## config.mk

```make
export PLATFORM = asap7
export DESIGN_NAME = mc_ctrl_fsm
export DESIGN_NICKNAME = d
export VERILOG_FILES = /design/src/rtl/mc_ctrl_pkg.sv /design/src/rtl/mc_md_timer.sv /design/src/rtl/mc_ctrl_fsm.sv
export SDC_FILE = /design/constraint.sdc
export NUM_CORES = 1
export LEC_CHECK = 0
export ABC_CLOCK_PERIOD_IN_PS = 360
export BUFFER_PORTS_ARGS = -buffer_cell BUFx2_ASAP7_75t_R
export CAP_MARGIN = 20
export CORE_MARGIN = 1
export CORE_UTILIZATION = 30
export CORNER = WC
export CTS_BUF_LIST = BUFx16f_ASAP7_75t_R
export DETAILED_ROUTE_END_ITERATION = 12
export SYNTH_ARGS = -nofsm -noshare
export SYNTH_HDL_FRONTEND = slang
export SYNTH_SLANG_ARGS = --single-unit
```

## constraint.sdc

```tcl
# times in ps, capacitances in fF
create_clock -name clk -period 360 [get_ports clk]
set_input_delay 18 -clock clk [delete_from_list [all_inputs] [get_ports clk]]
set_output_delay 18 -clock clk [all_outputs]
set_load 2 [all_outputs]
```

## src/rtl/mc_ctrl_pkg.sv

```systemverilog
`default_nettype none
// ============================================================================
// mc_ctrl_pkg : state encoding, opcode/result codes and control bundle
// Rev 1.0
// ============================================================================
package mc_ctrl_pkg;

  typedef enum logic [3:0] {
    S_FETCH   = 4'd0,
    S_DECODE  = 4'd1,
    S_MEMADR  = 4'd2,
    S_MEMRD   = 4'd3,
    S_MEMWB   = 4'd4,
    S_MEMWR   = 4'd5,
    S_EXECR   = 4'd6,
    S_EXECI   = 4'd7,
    S_ALUWB   = 4'd8,
    S_BRANCH  = 4'd9,
    S_MD_EXEC = 4'd10,
    S_MD_WBLO = 4'd11,
    S_MD_WBHI = 4'd12,
    S_UNKNOWN = 4'd13
  } state_t;

  localparam logic [1:0] OP_DP  = 2'b00;
  localparam logic [1:0] OP_MEM = 2'b01;
  localparam logic [1:0] OP_BR  = 2'b10;

  localparam logic [1:0] RES_ALUOUT = 2'b00;
  localparam logic [1:0] RES_DATA   = 2'b01;
  localparam logic [1:0] RES_ALU    = 2'b10;
  localparam logic [1:0] RES_MD     = 2'b11;

  localparam logic [1:0] SRCA_PC   = 2'b01;
  localparam logic [1:0] SRCB_IMM  = 2'b01;
  localparam logic [1:0] SRCB_FOUR = 2'b10;

  typedef struct packed {
    logic       ir_write;
    logic       adr_src;
    logic       next_pc;
    logic       reg_w;
    logic       mem_w;
    logic       branch;
    logic       alu_op;
    logic [1:0] alu_src_a;
    logic [1:0] alu_src_b;
    logic [1:0] result_src;
    logic       wb_hi;
    logic       illegal;
    logic       busy_md;
  } ctrl_t;

  localparam ctrl_t CTRL_IDLE = '0;

endpackage
`default_nettype wire

```

## src/rtl/mc_md_timer.sv

```systemverilog
`default_nettype none
// ============================================================================
// mc_md_timer : mul/div latency counter, start pulse and completion detect
// Rev 1.0
// ============================================================================
module mc_md_timer #(
  parameter int MD_FIXED_LAT = 0,
  parameter int MD_CNT_W     = 6
) (
  input  logic clk,
  input  logic reset,
  input  logic i_enter,
  input  logic i_active,
  input  logic i_md_done,
  output logic o_md_start,
  output logic o_done
);

  localparam int                  c_last_i = (MD_FIXED_LAT > 0) ? MD_FIXED_LAT - 1 : 0;
  localparam logic [MD_CNT_W-1:0] c_last   = MD_CNT_W'(c_last_i);

  logic [MD_CNT_W-1:0] r_cnt;
  logic                r_first;

  always_ff @(posedge clk or posedge reset) begin
    if (reset) begin
      r_cnt   <= '0;
      r_first <= 1'b0;
    end else begin
      r_first <= i_enter;
      if (i_enter) begin
        r_cnt <= '0;
      end else if (i_active && (r_cnt != '1)) begin
        // saturate so a long stall can never alias back to an early count
        r_cnt <= r_cnt + 1'b1;
      end
    end
  end

  assign o_md_start = r_first & i_active;
  assign o_done     = (MD_FIXED_LAT == 0) ? i_md_done : (r_cnt == c_last);

endmodule
`default_nettype wire

```

## src/rtl/mc_ctrl_fsm.sv

```systemverilog
`default_nettype none
// ============================================================================
// mc_ctrl_fsm : multicycle main control FSM with mul/div execute and dual
// writeback. Define MC_CTRL_MEM_WAIT_EN for the mem_ready wait-state handshake.
// Rev 1.0
// ============================================================================
module mc_ctrl_fsm
  import mc_ctrl_pkg::*;
#(
  parameter int MD_FIXED_LAT = 0,
  parameter int MD_CNT_W     = 6
) (
  input  logic       clk,
  input  logic       reset,
  input  logic [1:0] op,
  input  logic [5:0] funct,
  input  logic       is_mul,
  input  logic       is_div,
  input  logic       is_long,
  input  logic       md_done,
`ifdef MC_CTRL_MEM_WAIT_EN
  input  logic       mem_ready,
`endif
  output logic       ir_write,
  output logic       adr_src,
  output logic       next_pc,
  output logic       reg_w,
  output logic       mem_w,
  output logic       branch,
  output logic       alu_op,
  output logic [1:0] alu_src_a,
  output logic [1:0] alu_src_b,
  output logic [1:0] result_src,
  output logic       md_start,
  output logic       wb_hi,
  output logic       illegal,
  output logic       busy_md
);

  state_t r_state;
  state_t w_next;
  ctrl_t  w_ctrl;
  logic   r_long;
  logic   w_mem_rdy;
  logic   w_md_done;
  logic   w_md_start;
  logic   w_enter;
  logic   w_unused;

`ifdef MC_CTRL_MEM_WAIT_EN
  assign w_mem_rdy = mem_ready;
`else
  assign w_mem_rdy = 1'b1;
`endif

  assign w_unused = &{1'b0, funct[4:1]};

  always_ff @(posedge clk or posedge reset) begin
    if (reset) begin
      r_state <= S_FETCH;
      r_long  <= 1'b0;
    end else begin
      r_state <= w_next;
      if (r_state == S_DECODE) begin
        r_long <= (op == OP_DP) & is_mul & is_long;
      end
    end
  end

  always_comb begin
    w_next = S_FETCH;
    case (r_state)
      S_FETCH:  w_next = w_mem_rdy ? S_DECODE : S_FETCH;
      S_DECODE: begin
        case (op)
          OP_DP:   w_next = is_mul ? S_MD_EXEC : (funct[5] ? S_EXECI : S_EXECR);
          OP_MEM:  w_next = is_div ? S_MD_EXEC : S_MEMADR;
          OP_BR:   w_next = S_BRANCH;
          default: w_next = S_UNKNOWN;
        endcase
      end
      S_MEMADR:  w_next = funct[0] ? S_MEMRD : S_MEMWR;
      S_MEMRD:   w_next = w_mem_rdy ? S_MEMWB : S_MEMRD;
      S_MEMWB:   w_next = S_FETCH;
      S_MEMWR:   w_next = w_mem_rdy ? S_FETCH : S_MEMWR;
      S_EXECR:   w_next = S_ALUWB;
      S_EXECI:   w_next = S_ALUWB;
      S_ALUWB:   w_next = S_FETCH;
      S_BRANCH:  w_next = S_FETCH;
      S_MD_EXEC: w_next = w_md_done ? S_MD_WBLO : S_MD_EXEC;
      S_MD_WBLO: w_next = r_long ? S_MD_WBHI : S_FETCH;
      S_MD_WBHI: w_next = S_FETCH;
      S_UNKNOWN: w_next = S_FETCH;
      default:   w_next = S_FETCH;
    endcase
  end

  always_comb begin
    w_ctrl = CTRL_IDLE;
    case (r_state)
      S_FETCH: begin
        w_ctrl.ir_write   = w_mem_rdy;
        w_ctrl.next_pc    = w_mem_rdy;
        w_ctrl.result_src = RES_ALU;
        w_ctrl.alu_src_a  = SRCA_PC;
        w_ctrl.alu_src_b  = SRCB_FOUR;
      end
      S_DECODE: begin
        w_ctrl.result_src = RES_ALU;
        w_ctrl.alu_src_a  = SRCA_PC;
        w_ctrl.alu_src_b  = SRCB_FOUR;
      end
      S_MEMADR: w_ctrl.alu_src_b = SRCB_IMM;
      S_MEMRD:  w_ctrl.adr_src   = 1'b1;
      S_MEMWB: begin
        w_ctrl.reg_w      = 1'b1;
        w_ctrl.result_src = RES_DATA;
      end
      S_MEMWR: begin
        w_ctrl.mem_w   = 1'b1;
        w_ctrl.adr_src = 1'b1;
      end
      S_EXECR: w_ctrl.alu_op = 1'b1;
      S_EXECI: begin
        w_ctrl.alu_src_b = SRCB_IMM;
        w_ctrl.alu_op    = 1'b1;
      end
      S_ALUWB: w_ctrl.reg_w = 1'b1;
      S_BRANCH: begin
        w_ctrl.branch     = 1'b1;
        w_ctrl.result_src = RES_ALU;
        w_ctrl.alu_src_b  = SRCB_IMM;
      end
      S_MD_EXEC: w_ctrl.busy_md = 1'b1;
      S_MD_WBLO: begin
        w_ctrl.reg_w      = 1'b1;
        w_ctrl.result_src = RES_MD;
      end
      S_MD_WBHI: begin
        w_ctrl.reg_w      = 1'b1;
        w_ctrl.result_src = RES_MD;
        w_ctrl.wb_hi      = 1'b1;
      end
      S_UNKNOWN: w_ctrl.illegal = 1'b1;
      default:   w_ctrl = CTRL_IDLE;
    endcase
  end

  assign w_enter = (r_state == S_DECODE) && (w_next == S_MD_EXEC);

  mc_md_timer #(
    .MD_FIXED_LAT (MD_FIXED_LAT),
    .MD_CNT_W     (MD_CNT_W)
  ) u_md_timer (
    .clk        (clk),
    .reset      (reset),
    .i_enter    (w_enter),
    .i_active   (r_state == S_MD_EXEC),
    .i_md_done  (md_done),
    .o_md_start (w_md_start),
    .o_done     (w_md_done)
  );

  // reset is asynchronous, so enables are masked combinationally while it is high
  assign ir_write   = w_ctrl.ir_write & ~reset;
  assign next_pc    = w_ctrl.next_pc  & ~reset;
  assign reg_w      = w_ctrl.reg_w    & ~reset;
  assign mem_w      = w_ctrl.mem_w    & ~reset;
  assign branch     = w_ctrl.branch   & ~reset;
  assign illegal    = w_ctrl.illegal  & ~reset;
  assign md_start   = w_md_start      & ~reset;
  assign adr_src    = w_ctrl.adr_src;
  assign alu_op     = w_ctrl.alu_op;
  assign alu_src_a  = w_ctrl.alu_src_a;
  assign alu_src_b  = w_ctrl.alu_src_b;
  assign result_src = w_ctrl.result_src;
  assign wb_hi      = w_ctrl.wb_hi;
  assign busy_md    = w_ctrl.busy_md;

endmodule
`default_nettype wire

```

==> results.json, run 1 <==
{
  "outcome": "finished clean",
  "yosys_register_bits": 6,
  "slew_headroom": 0.7705,
  "yosysUniqueCellTypes": 26,
  "cp.required_ps": 342,
  "dr.pass1.iters": 2,
  "initial_core_util": 0.3163,
  "finalMaxSlewViolations": 0,
  "start_kind": "flop",
  "finalCriticalPeriod_ps": 358.3,
  "layout_commonest_cell": "BUFx2",
  "ctsHoldBuffers": 0,
  "finalSetupViolations": 0,
  "nNetsFinal": 128,
  "core-area_um2": 27.43,
  "grt-ovfl-total": 0,
  "fin_crit_sh": 0.9953,
  "antenna_left": 0,
  "via_per_inst": 5.293,
  "rsz0062_at_grt": "yes",
  "r2r_start": "r_state[3]",
  "grt_start_max_net_pins": 14,
  "crit_fanout": 6,
  "grt_usage": 0.04719,
  "grt.busiest_layer": "M3",
  "hold_path.class": "input port to async pin",
  "std_cell_rows": 19,
  "die_y_um": 7.377,
  "power.density_nw_per_um2": 16100,
  "maxCapViolations": 0,
  "syn_area_um2": 8.675,
  "die_area_um2": 54.42,
  "use_m4": 0.02873,
  "first_global_vias": 777,
  "portBuffers": 25,
  "rrSetupSlack_ps": 55,
  "clock_path_buffers": 2,
  "tightestPinTransition_ps": 73.43,
  "synthCells": 80,
  "hold_violations": 0,
  "gp_congestion": 0.4678,
  "ir_drop_v": 0.005968,
  "rr_worst_depth": 5,
  "antenna_cells": 0,
  "drive_above_1_share": 0.4732,
  "avgRoutedWirePerCell_um": 1.267,
  "synth_area_per_cell_um2": 0.1084,
  "io_pins": 31,
  "drc": 0,
  "fin_ws_ps": 1.694,
  "placed_area_um2": 11.65,
  "crit-reg2reg-capture": "r_state[3]",
  "m2_usage": 0.08887,
  "design_area_um2": 12.79,
  "drt_iter0_drc": 15,
  "finClkSkew_ps": 1.009,
  "synth.yosys.seq_area_share": 0.2622,
  "root_buffer": "BUFx16f",
  "areaGrowthSynthToFinish_pct": 47.40,
  "totalWireLength_um": 190,
  "end_kind": "output pin",
  "clock.fmax_ghz": 2.791,
  "layout_common_cells": "BUFx2, INVx1, AO21x1",
  "cts_tree": "done",
  "dpl.hpwl_um": 160.7,
  "cts_sinks": 6,
  "yosysWarnings": 1,
  "totalPowerFinal_uw": 205.9,
  "critPathKind": "flop to output pin",
  "leakagePower_uw": 0.1566,
  "dr_total_vias": 794,
  "crit_arrival_ps": 340,
  "use_m3": 0.09185,
  "grt_pass1_wl_um": 318,
  "cts.htree.levels": 1,
  "cts_made_buffers": 3,
  "post-place-ws_ps": 26.13,
  "clk_pin_slew_ps": 10,
  "setup_tns_ps": 0,
  "clk_latency_ps": 47,
  "die_w_um": 7.377
}
==> synthesized netlist by cell type (all sizes together) <==
cell type	instances	share of area
XOR2	1	0.018
AO32	3	0.040
OR5	1	0.013
TIEHI	1	0.0050
OR3	2	0.020
OA21	2	0.024
NOR2	3	0.030
OA211	3	0.040
BUF	9	0.087
DFFASRHQN	6	0.26
NAND2	3	0.030
TIELO	1	0.0050
AOI21	3	0.040
AND2	5	0.050
AND5	1	0.013
INV	13	0.069
OR4	1	0.012
AND3	8	0.084
AO21	10	0.10
AND4	3	0.037
AO22	1	0.017
==> metrics by stage <==
| step | utilization | hold WS (ps) | std cells |
|---|---|---|---|
| after detailed placement | 0.4248 | 66.67 | 146 |
| after global placement | 0.4248 | 65.42 | 146 |
| after floorplan | - | 14.96 | 85 |
| after global routing | 0.4662 | 21.53 | 150 |
| final | 0.4662 | 19.10 | 150 |
| after CTS | 0.4657 | 18.70 | 150 |
==> final cells by class <==
cell class / count / area [um2]
tie: 7 / 0.3062
sequential: 6 / 2.274
clock buffer: 3 / 0.9623
multi-input combinational: 50 / 4.957
timing repair buffer: 33 / 2.581
inverter: 13 / 0.5978
fill: 170 / 14.64
tap: 38 / 1.108
==> cell families (layout without fill, tap and decap cells) <==
logic type	Yosys count	count (layout)	synth area share
AO/OA/AOI/OAI	22	22	0.2622
XOR/XNOR	1	1	0.01849
buffers and inverters	22	49	0.1563
flip-flops	6	6	0.2622
other	2	7	0.01008
AND/OR/NAND/NOR	27	27	0.2908
==> layer usage <==
layer,vias up,routed length (um)
M7,-,0
M6,0,0
M5,0,11
M4,14,27
M3,52,90
M2,399,61
M1,329,-
==> timing repair <==
item,in CTS,in global routing
endpoints found under the setup margin,4,5
setup buffers,1,0
gates resized for setup,1,1
cloned,0,0
==> worst max-delay path by stage <==
| stage | end | start | slack [ps] | depth (start not counted) |
|---|---|---|---|---|
| 3_3_place_gp | r_state[0] | r_state[2] | 29 | 3 |
| 4_1_cts | alu_src_b[0] | r_state[2] | 1 | 5 |
| 3_5_place_dp | r_state[2] | r_state[2] | 26 | 3 |
| 6_report | md_start | r_state[3] | 2 | 5 |
| 2_1_floorplan | r_state[0] | r_state[0] | 55 | 4 |
| 5_1_grt | alu_src_b[0] | r_state[2] | -8 | 5 |
==> worst max-delay path, cell delays in order, from the launching register on <==
cell	delay, ps
DFFASRHQNx1	93
BUFx2	52
NOR2x1	28
AND3x2	47
AND3x2	41
BUFx2	31
==> power breakdown <==
| group | total (uW) | switching (uW) | internal [uW] |
|---|---|---|---|
| Clock | 53.4 | 8.63 | 44.8 |
| Combinational | 124 | 62.1 | 61.8 |
| Sequential | 28.4 | 5.21 | 23.2 |
==> sequential cells by signal, indices dropped and copies added (netlist names) <==
signal	cells
r_long	1
u_md_timer.r_first	1
r_state	4
(Power assumes the default switching activity.)
==> run 2, diff against run 1 <==
--- a/config.mk
+++ b/config.mk
@@ -5,14 +5,15 @@
 export SDC_FILE = /design/constraint.sdc
 export NUM_CORES = 1
 export LEC_CHECK = 0
-export ABC_CLOCK_PERIOD_IN_PS = 360
+export ABC_CLOCK_PERIOD_IN_PS = 350
 export BUFFER_PORTS_ARGS = -buffer_cell BUFx2_ASAP7_75t_R
 export CAP_MARGIN = 20
 export CORE_MARGIN = 1
-export CORE_UTILIZATION = 30
+export CORE_UTILIZATION = 47
 export CORNER = WC
 export CTS_BUF_LIST = BUFx16f_ASAP7_75t_R
 export DETAILED_ROUTE_END_ITERATION = 12
+export PLACE_DENSITY = 0.8
 export SYNTH_ARGS = -nofsm -noshare
 export SYNTH_HDL_FRONTEND = slang
 export SYNTH_SLANG_ARGS = --single-unit
==> constraint.sdc (replaced) <==
# times in ps, capacitances in fF
create_clock -name clk -period 350 [get_ports clk]
set_input_delay 17.5 -clock clk [delete_from_list [all_inputs] [get_ports clk]]
set_output_delay 17.5 -clock clk [all_outputs]
set_load 2 [all_outputs]
==> run 2 against run 1 <==
Against the previous run: the run now ends with negative setup slack unresolved; sequential share of layout area decreased by 0.74 points; via count increased by 13%; utilization increased by 31 points; largest cell class unchanged; highest routed layer unchanged.
==> results.json, run 2 (synthesis results as in run 1) <==
{
  "outcome": "finished, violations left",
  "violations": "negative setup slack",
  "largest_register_ffs": 4,
  "worstSetupStartpoint": "r_state[2]",
  "io_pins": 31,
  "rr_worst_depth": 6,
  "fill_cells": 106,
  "finalCriticalPeriod_ps": 353.8,
  "clk_pin_slew_ps": 10,
  "dpl.hpwl_um": 155.1,
  "maxCapViolations": 0,
  "nNetsFinal": 133,
  "antenna_left": 0,
  "grt_start_max_net_pins": 14,
  "cp.required_ps": 333,
  "drc": 0,
  "rsz0062_at_grt": "yes",
  "core-area_um2": 17.28,
  "hold_violations": 0,
  "cp_slowest_cell": "DFFASRHQNx1",
  "layout_commonest_cell": "BUFx2",
  "r2r_start": "r_state[3]",
  "cts_made_buffers": 3,
  "slew_headroom": 0.7283,
  "die_w_um": 6.296,
  "power.density_nw_per_um2": 17210,
  "die_y_um": 6.296,
  "fin_crit_sh": 1.011,
  "start_kind": "flop",
  "dr.pass1.iters": 2,
  "critPathKind": "flop to output pin",
  "cts.htree.levels": 1,
  "cts_tree": "done",
  "crit_fanout": 9,
  "wl_m2_um": 63,
  "clock.fmax_ghz": 2.827,
  "cp-endpoint": "result_src[1]",
  "first_global_vias": 801,
  "worst-path-stages": 5,
  "setup_tns_ps": -6.777,
  "worstPathBufferInverterCount": 2,
  "finalMaxSlewViolations": 0,
  "crit_family": "flip-flops",
  "totalPowerFinal_uw": 229.6,
  "leakagePower_uw": 0.1805,
  "routed.top_layer": "M5",
  "die_area_um2": 39.64,
  "antenna_cells": 0,
  "crit-reg2reg-capture": "r_state[3]",
  "finalSetupViolations": 3,
  "rrSetupSlack_ps": 9,
  "path_common_cell": "BUFx3",
  "portBuffers": 25,
  "finClkSkew_ps": 1.046,
  "end_kind": "output pin",
  "grt_pass1_wl_um": 329,
  "top_regs": "r_state: 4 flops, r_long: 1 flops, u_md_timer.r_first: 1 flops",
  "drive_above_1_share": 0.5043,
  "clock_path_buffers": 2,
  "avgRoutedWirePerCell_um": 1.395,
  "via_per_inst": 6.095,
  "totalWireLength_um": 205,
  "cts_sinks": 6,
  "grt_usage": 0.06329,
  "dr_total_vias": 896,
  "ir_drop_v": 0.006689,
  "fin_ws_ps": -3.778,
  "drt_iter0_drc": 18,
  "areaGrowthSynthToFinish_pct": 53.78,
  "wl_m3_um": 102,
  "grt-ovfl-total": 0,
  "crit_arrival_ps": 336,
  "gp_congestion": 0.4735,
  "layout_common_cells": "BUFx2, BUFx3, INVx1",
  "root_buffer": "BUFx16f",
  "initial_core_util": 0.5021,
  "max_stage_delay_ps": 113,
  "std_cell_rows": 15,
  "regMostFlops": "r_state",
  "crit_path_cell_trace": "BUFx3, OR3x1, AOI21x1, AO21x1, BUFx3",
  "clk_latency_ps": 47,
  "m4_length_um": 25,
  "tightestPinTransition_ps": 86.94,
  "hold_path.class": "input port to async pin",
  "holdWs_ps": 16.44
}
-- run 2: power by group --
group / switching (uW) / total, uW / internal [uW]
Clock: 8.98 / 55.1 / 46.0
Sequential: 6.70 / 30.6 / 23.9
Combinational: 68.2 / 144 / 75.6
Total: 83.9 / 230 / 145
-- run 2: worst min-delay path by stage --
| stage | startpoint | end | slack (ps) |
|---|---|---|---|
| after floorplan | reset | r_long | 14 |
| after global placement | reset | r_state[3] | 64 |
| after detailed placement | reset | r_state[0] | 64 |
| after CTS | reset | r_state[0] | 16 |
| after global routing | reset | r_state[1] | 19 |
| final | reset | u_md_timer.r_first | 16 |
-- run 2: cell type report --
type                            count  area (um2)  share of cell area
Clock buffer                        3      0.9623             0.07213
Inverter                           13      0.6124             0.04590
Multi-Input combinational cell     50       5.074              0.3803
Sequential cell                     6       2.274              0.1705
Tap cell                           30      0.8748             0.06557
Tie cell                            7      0.3062             0.02295
Timing Repair Buffer               38       3.237              0.2426
-- run 2: worst register-to-register path, stage by stage, from the launching register on --
cell and delay (ps):
DFFASRHQNx1 111, BUFx3 51, INVx3 15, BUFx6f 27, OA211x2 54, AO21x1 34
AO22x2 39
-- run 2: timing repair --
item / in CTS / in global routing
pin swaps: 0 / 6
cloned: 0 / 0
hold buffers: 0 / 0
endpoints found under the setup margin: 9 / 12
setup buffers: 5 / 0
gates resized for setup: 9 / 12
-- run 2: routing by layer --
metal | global-route usage | up-vias
M7 | 0 | -
M4 | 0.03093 | 16
M3 | 0.1188 | 72
M6 | 0 | 0
M1 | - | 339
M2 | 0.1236 | 469
M5 | 0.03793 | 0
-- run 2: metrics by stage --
| step | instance area (um2) | util | setup WS (ps) | std cells |
|---|---|---|---|---|
| after floorplan | 8.894 | - | 44.62 | 85 |
| after detailed placement | 11.42 | 0.6608 | 29.78 | 139 |
| after global routing | 13.34 | 0.7722 | -11.63 | 147 |
| after CTS | 13.05 | 0.7553 | -0.7972 | 147 |
| after global placement | 11.42 | 0.6608 | 31.79 | 139 |
| final | 13.34 | 0.7722 | -3.778 | 147 |
==> run 3, diff against run 2 <==
--- a/config.mk
+++ b/config.mk
@@ -14,6 +14,7 @@
 export CTS_BUF_LIST = BUFx16f_ASAP7_75t_R
 export DETAILED_ROUTE_END_ITERATION = 12
 export PLACE_DENSITY = 0.8
+export REMOVE_ABC_BUFFERS = 1
 export SYNTH_ARGS = -nofsm -noshare
 export SYNTH_HDL_FRONTEND = slang
 export SYNTH_SLANG_ARGS = --single-unit
==> run 3 against run 2 <==
Against the previous run: flip-flop and latch count unchanged; critical path depth unchanged; combinational power down 3%; highest routed layer unchanged; clock skew up 0.12 ps; fmax up 0.37%; count of clock-buffer cells in the layout unchanged; hold slack better by 1.7 ps; the flow still finishes with violations (negative setup slack); die area unchanged; sequential share of layout area up 0.25 points; non-clock buffer count up 1; via count down 2.2%; total power down 1.6%.
==> results.json, run 3 (synthesis results as in run 1) <==
{
  "design_area_um2": 13.15,
  "nNetsFinal": 134,
  "clock.fmax_ghz": 2.837,
  "setup_tns_ps": -2.462,
  "gp_congestion": 0.4734,
  "wl_m3_um": 110,
  "io_pins": 31,
  "outcome": "finished, violations left",
  "layout_commonest_cell": "BUFx2",
  "dr_total_vias": 876,
  "cts_made_buffers": 3,
  "fin_ws_ps": -2.462,
  "antenna_left": 0,
  "die_w_um": 6.296,
  "cts_tree": "done",
  "end_kind": "output pin",
  "rsz0062_at_grt": "yes",
  "dpl.hpwl_um": 158.5,
  "crit_arrival_ps": 335,
  "finalSetupViolations": 1,
  "clock_path_buffers": 2,
  "die_area_um2": 39.64,
  "finalCriticalPeriod_ps": 352.5,
  "crit_fanout": 3,
  "largest_register_ffs": 4,
  "critPathKind": "flop to output pin",
  "hold_path.class": "input port to async pin",
  "clk_latency_ps": 47,
  "totalWireLength_um": 216,
  "violations": "negative setup slack",
  "power.density_nw_per_um2": 17180,
  "grt_pass1_wl_um": 349,
  "initial_core_util": 0.5021,
  "root_buffer": "BUFx16f",
  "m4_length_um": 20,
  "placedCellCount": 139,
  "areaGrowthSynthToFinish_pct": 51.60,
  "placed_area_um2": 11.42,
  "avgRoutedWirePerCell_um": 1.459,
  "drt_iter0_drc": 44,
  "fin_crit_sh": 1.007,
  "core-area_um2": 17.28,
  "grt_start_max_net_pins": 14,
  "ir_drop_v": 0.006024,
  "drc": 0,
  "tightestPinTransition_ps": 76.13,
  "std_cell_rows": 15,
  "leakagePower_uw": 0.1695,
  "grt-ovfl-total": 0,
  "regMostFlops": "r_state",
  "layout_common_cells": "BUFx2, INVx1, AO21x1, BUFx3",
  "final_cells": 148,
  "totalPowerFinal_uw": 226.0,
  "via_per_inst": 5.919,
  "dr.pass1.iters": 2,
  "finClkSkew_ps": 1.165,
  "drive_above_1_share": 0.5169,
  "cts_sinks": 6,
  "slew_headroom": 0.7621,
  "start_kind": "flop",
  "clk_pin_slew_ps": 10,
  "first_global_vias": 819,
  "grt_usage": 0.06490,
  "finalMaxSlewViolations": 0,
  "routed.top_layer": "M5",
  "maxCapViolations": 0,
  "top_regs": "r_state: 4 flops, r_long: 1 flops, u_md_timer.r_first: 1 flops",
  "cp.required_ps": 333,
  "wl_m2_um": 74,
  "die_y_um": 6.296,
  "cts.htree.levels": 1,
  "antenna_cells": 0,
  "portBuffers": 25,
  "hold_violations": 0
}
run 3: repair_timing:
action                     CTS  global route
setup endpoints to repair    7             6
hold buffers                 0             0
pin swaps                    1             2
setup buffers                3             3
gates resized for setup      3             8
run 3: per-layer routing:
layer,track usage,vias up
M4,0.01753,16
M6,0,0
M5,0.03583,0
M3,0.1259,76
M7,0,-
M1,-,341
M2,0.1374,443
run 3: worst max-delay path, stage by stage, from the launching register on:
cell and delay, ps:
DFFASRHQNx1 99, BUFx3 44, OA211x2 54, OA21x2 28, AO21x1 33, BUFx3 30
run 3: area by class of cell:
class / count / area [um2]
well taps: 30 / 0.8748
flip-flops and latches: 6 / 2.274
tie cells: 7 / 0.3062
fillers: 87 / 4.126
repair buffers: 39 / 3.062
multi-input cells: 50 / 5.074
inverters: 13 / 0.5978
clock buffers: 3 / 0.9623
run 3: worst paths after layout:
path	start	to	slack, ps	depth (start not counted)
max	r_state[3]	alu_src_b[0]	-2	5
min	reset	r_state[1]	18	3
max reg2reg	r_state[2]	r_state[3]	20	5
min reg2reg	r_long	r_long	117	2
max in group asynchronous	reset	u_md_timer.r_first	312	3
min in group clk	funct[5]	u_md_timer.r_first	24	3
run 3: per-stage QoR:
| stage | util | hold slack [ps] | worst slack [ps] |
|---|---|---|---|
| floorplan | - | 14.46 | 5.925 |
| global placement | 0.6608 | 63.67 | 23.29 |
| detailed placement | 0.6608 | 64.47 | 23.00 |
| CTS | 0.7342 | 16.83 | -3.751 |
| global route | 0.7612 | 21.40 | -9.449 |
| finish | 0.7612 | 18.11 | -2.462 |
run 3: report_power, final:
group / switching, uW / internal [uW] / leakage, uW
clock: 9.65 / 46.1 / 0.0212
sequential: 6.08 / 23.8 / 0.0124
combinational: 68.9 / 71.3 / 0.136
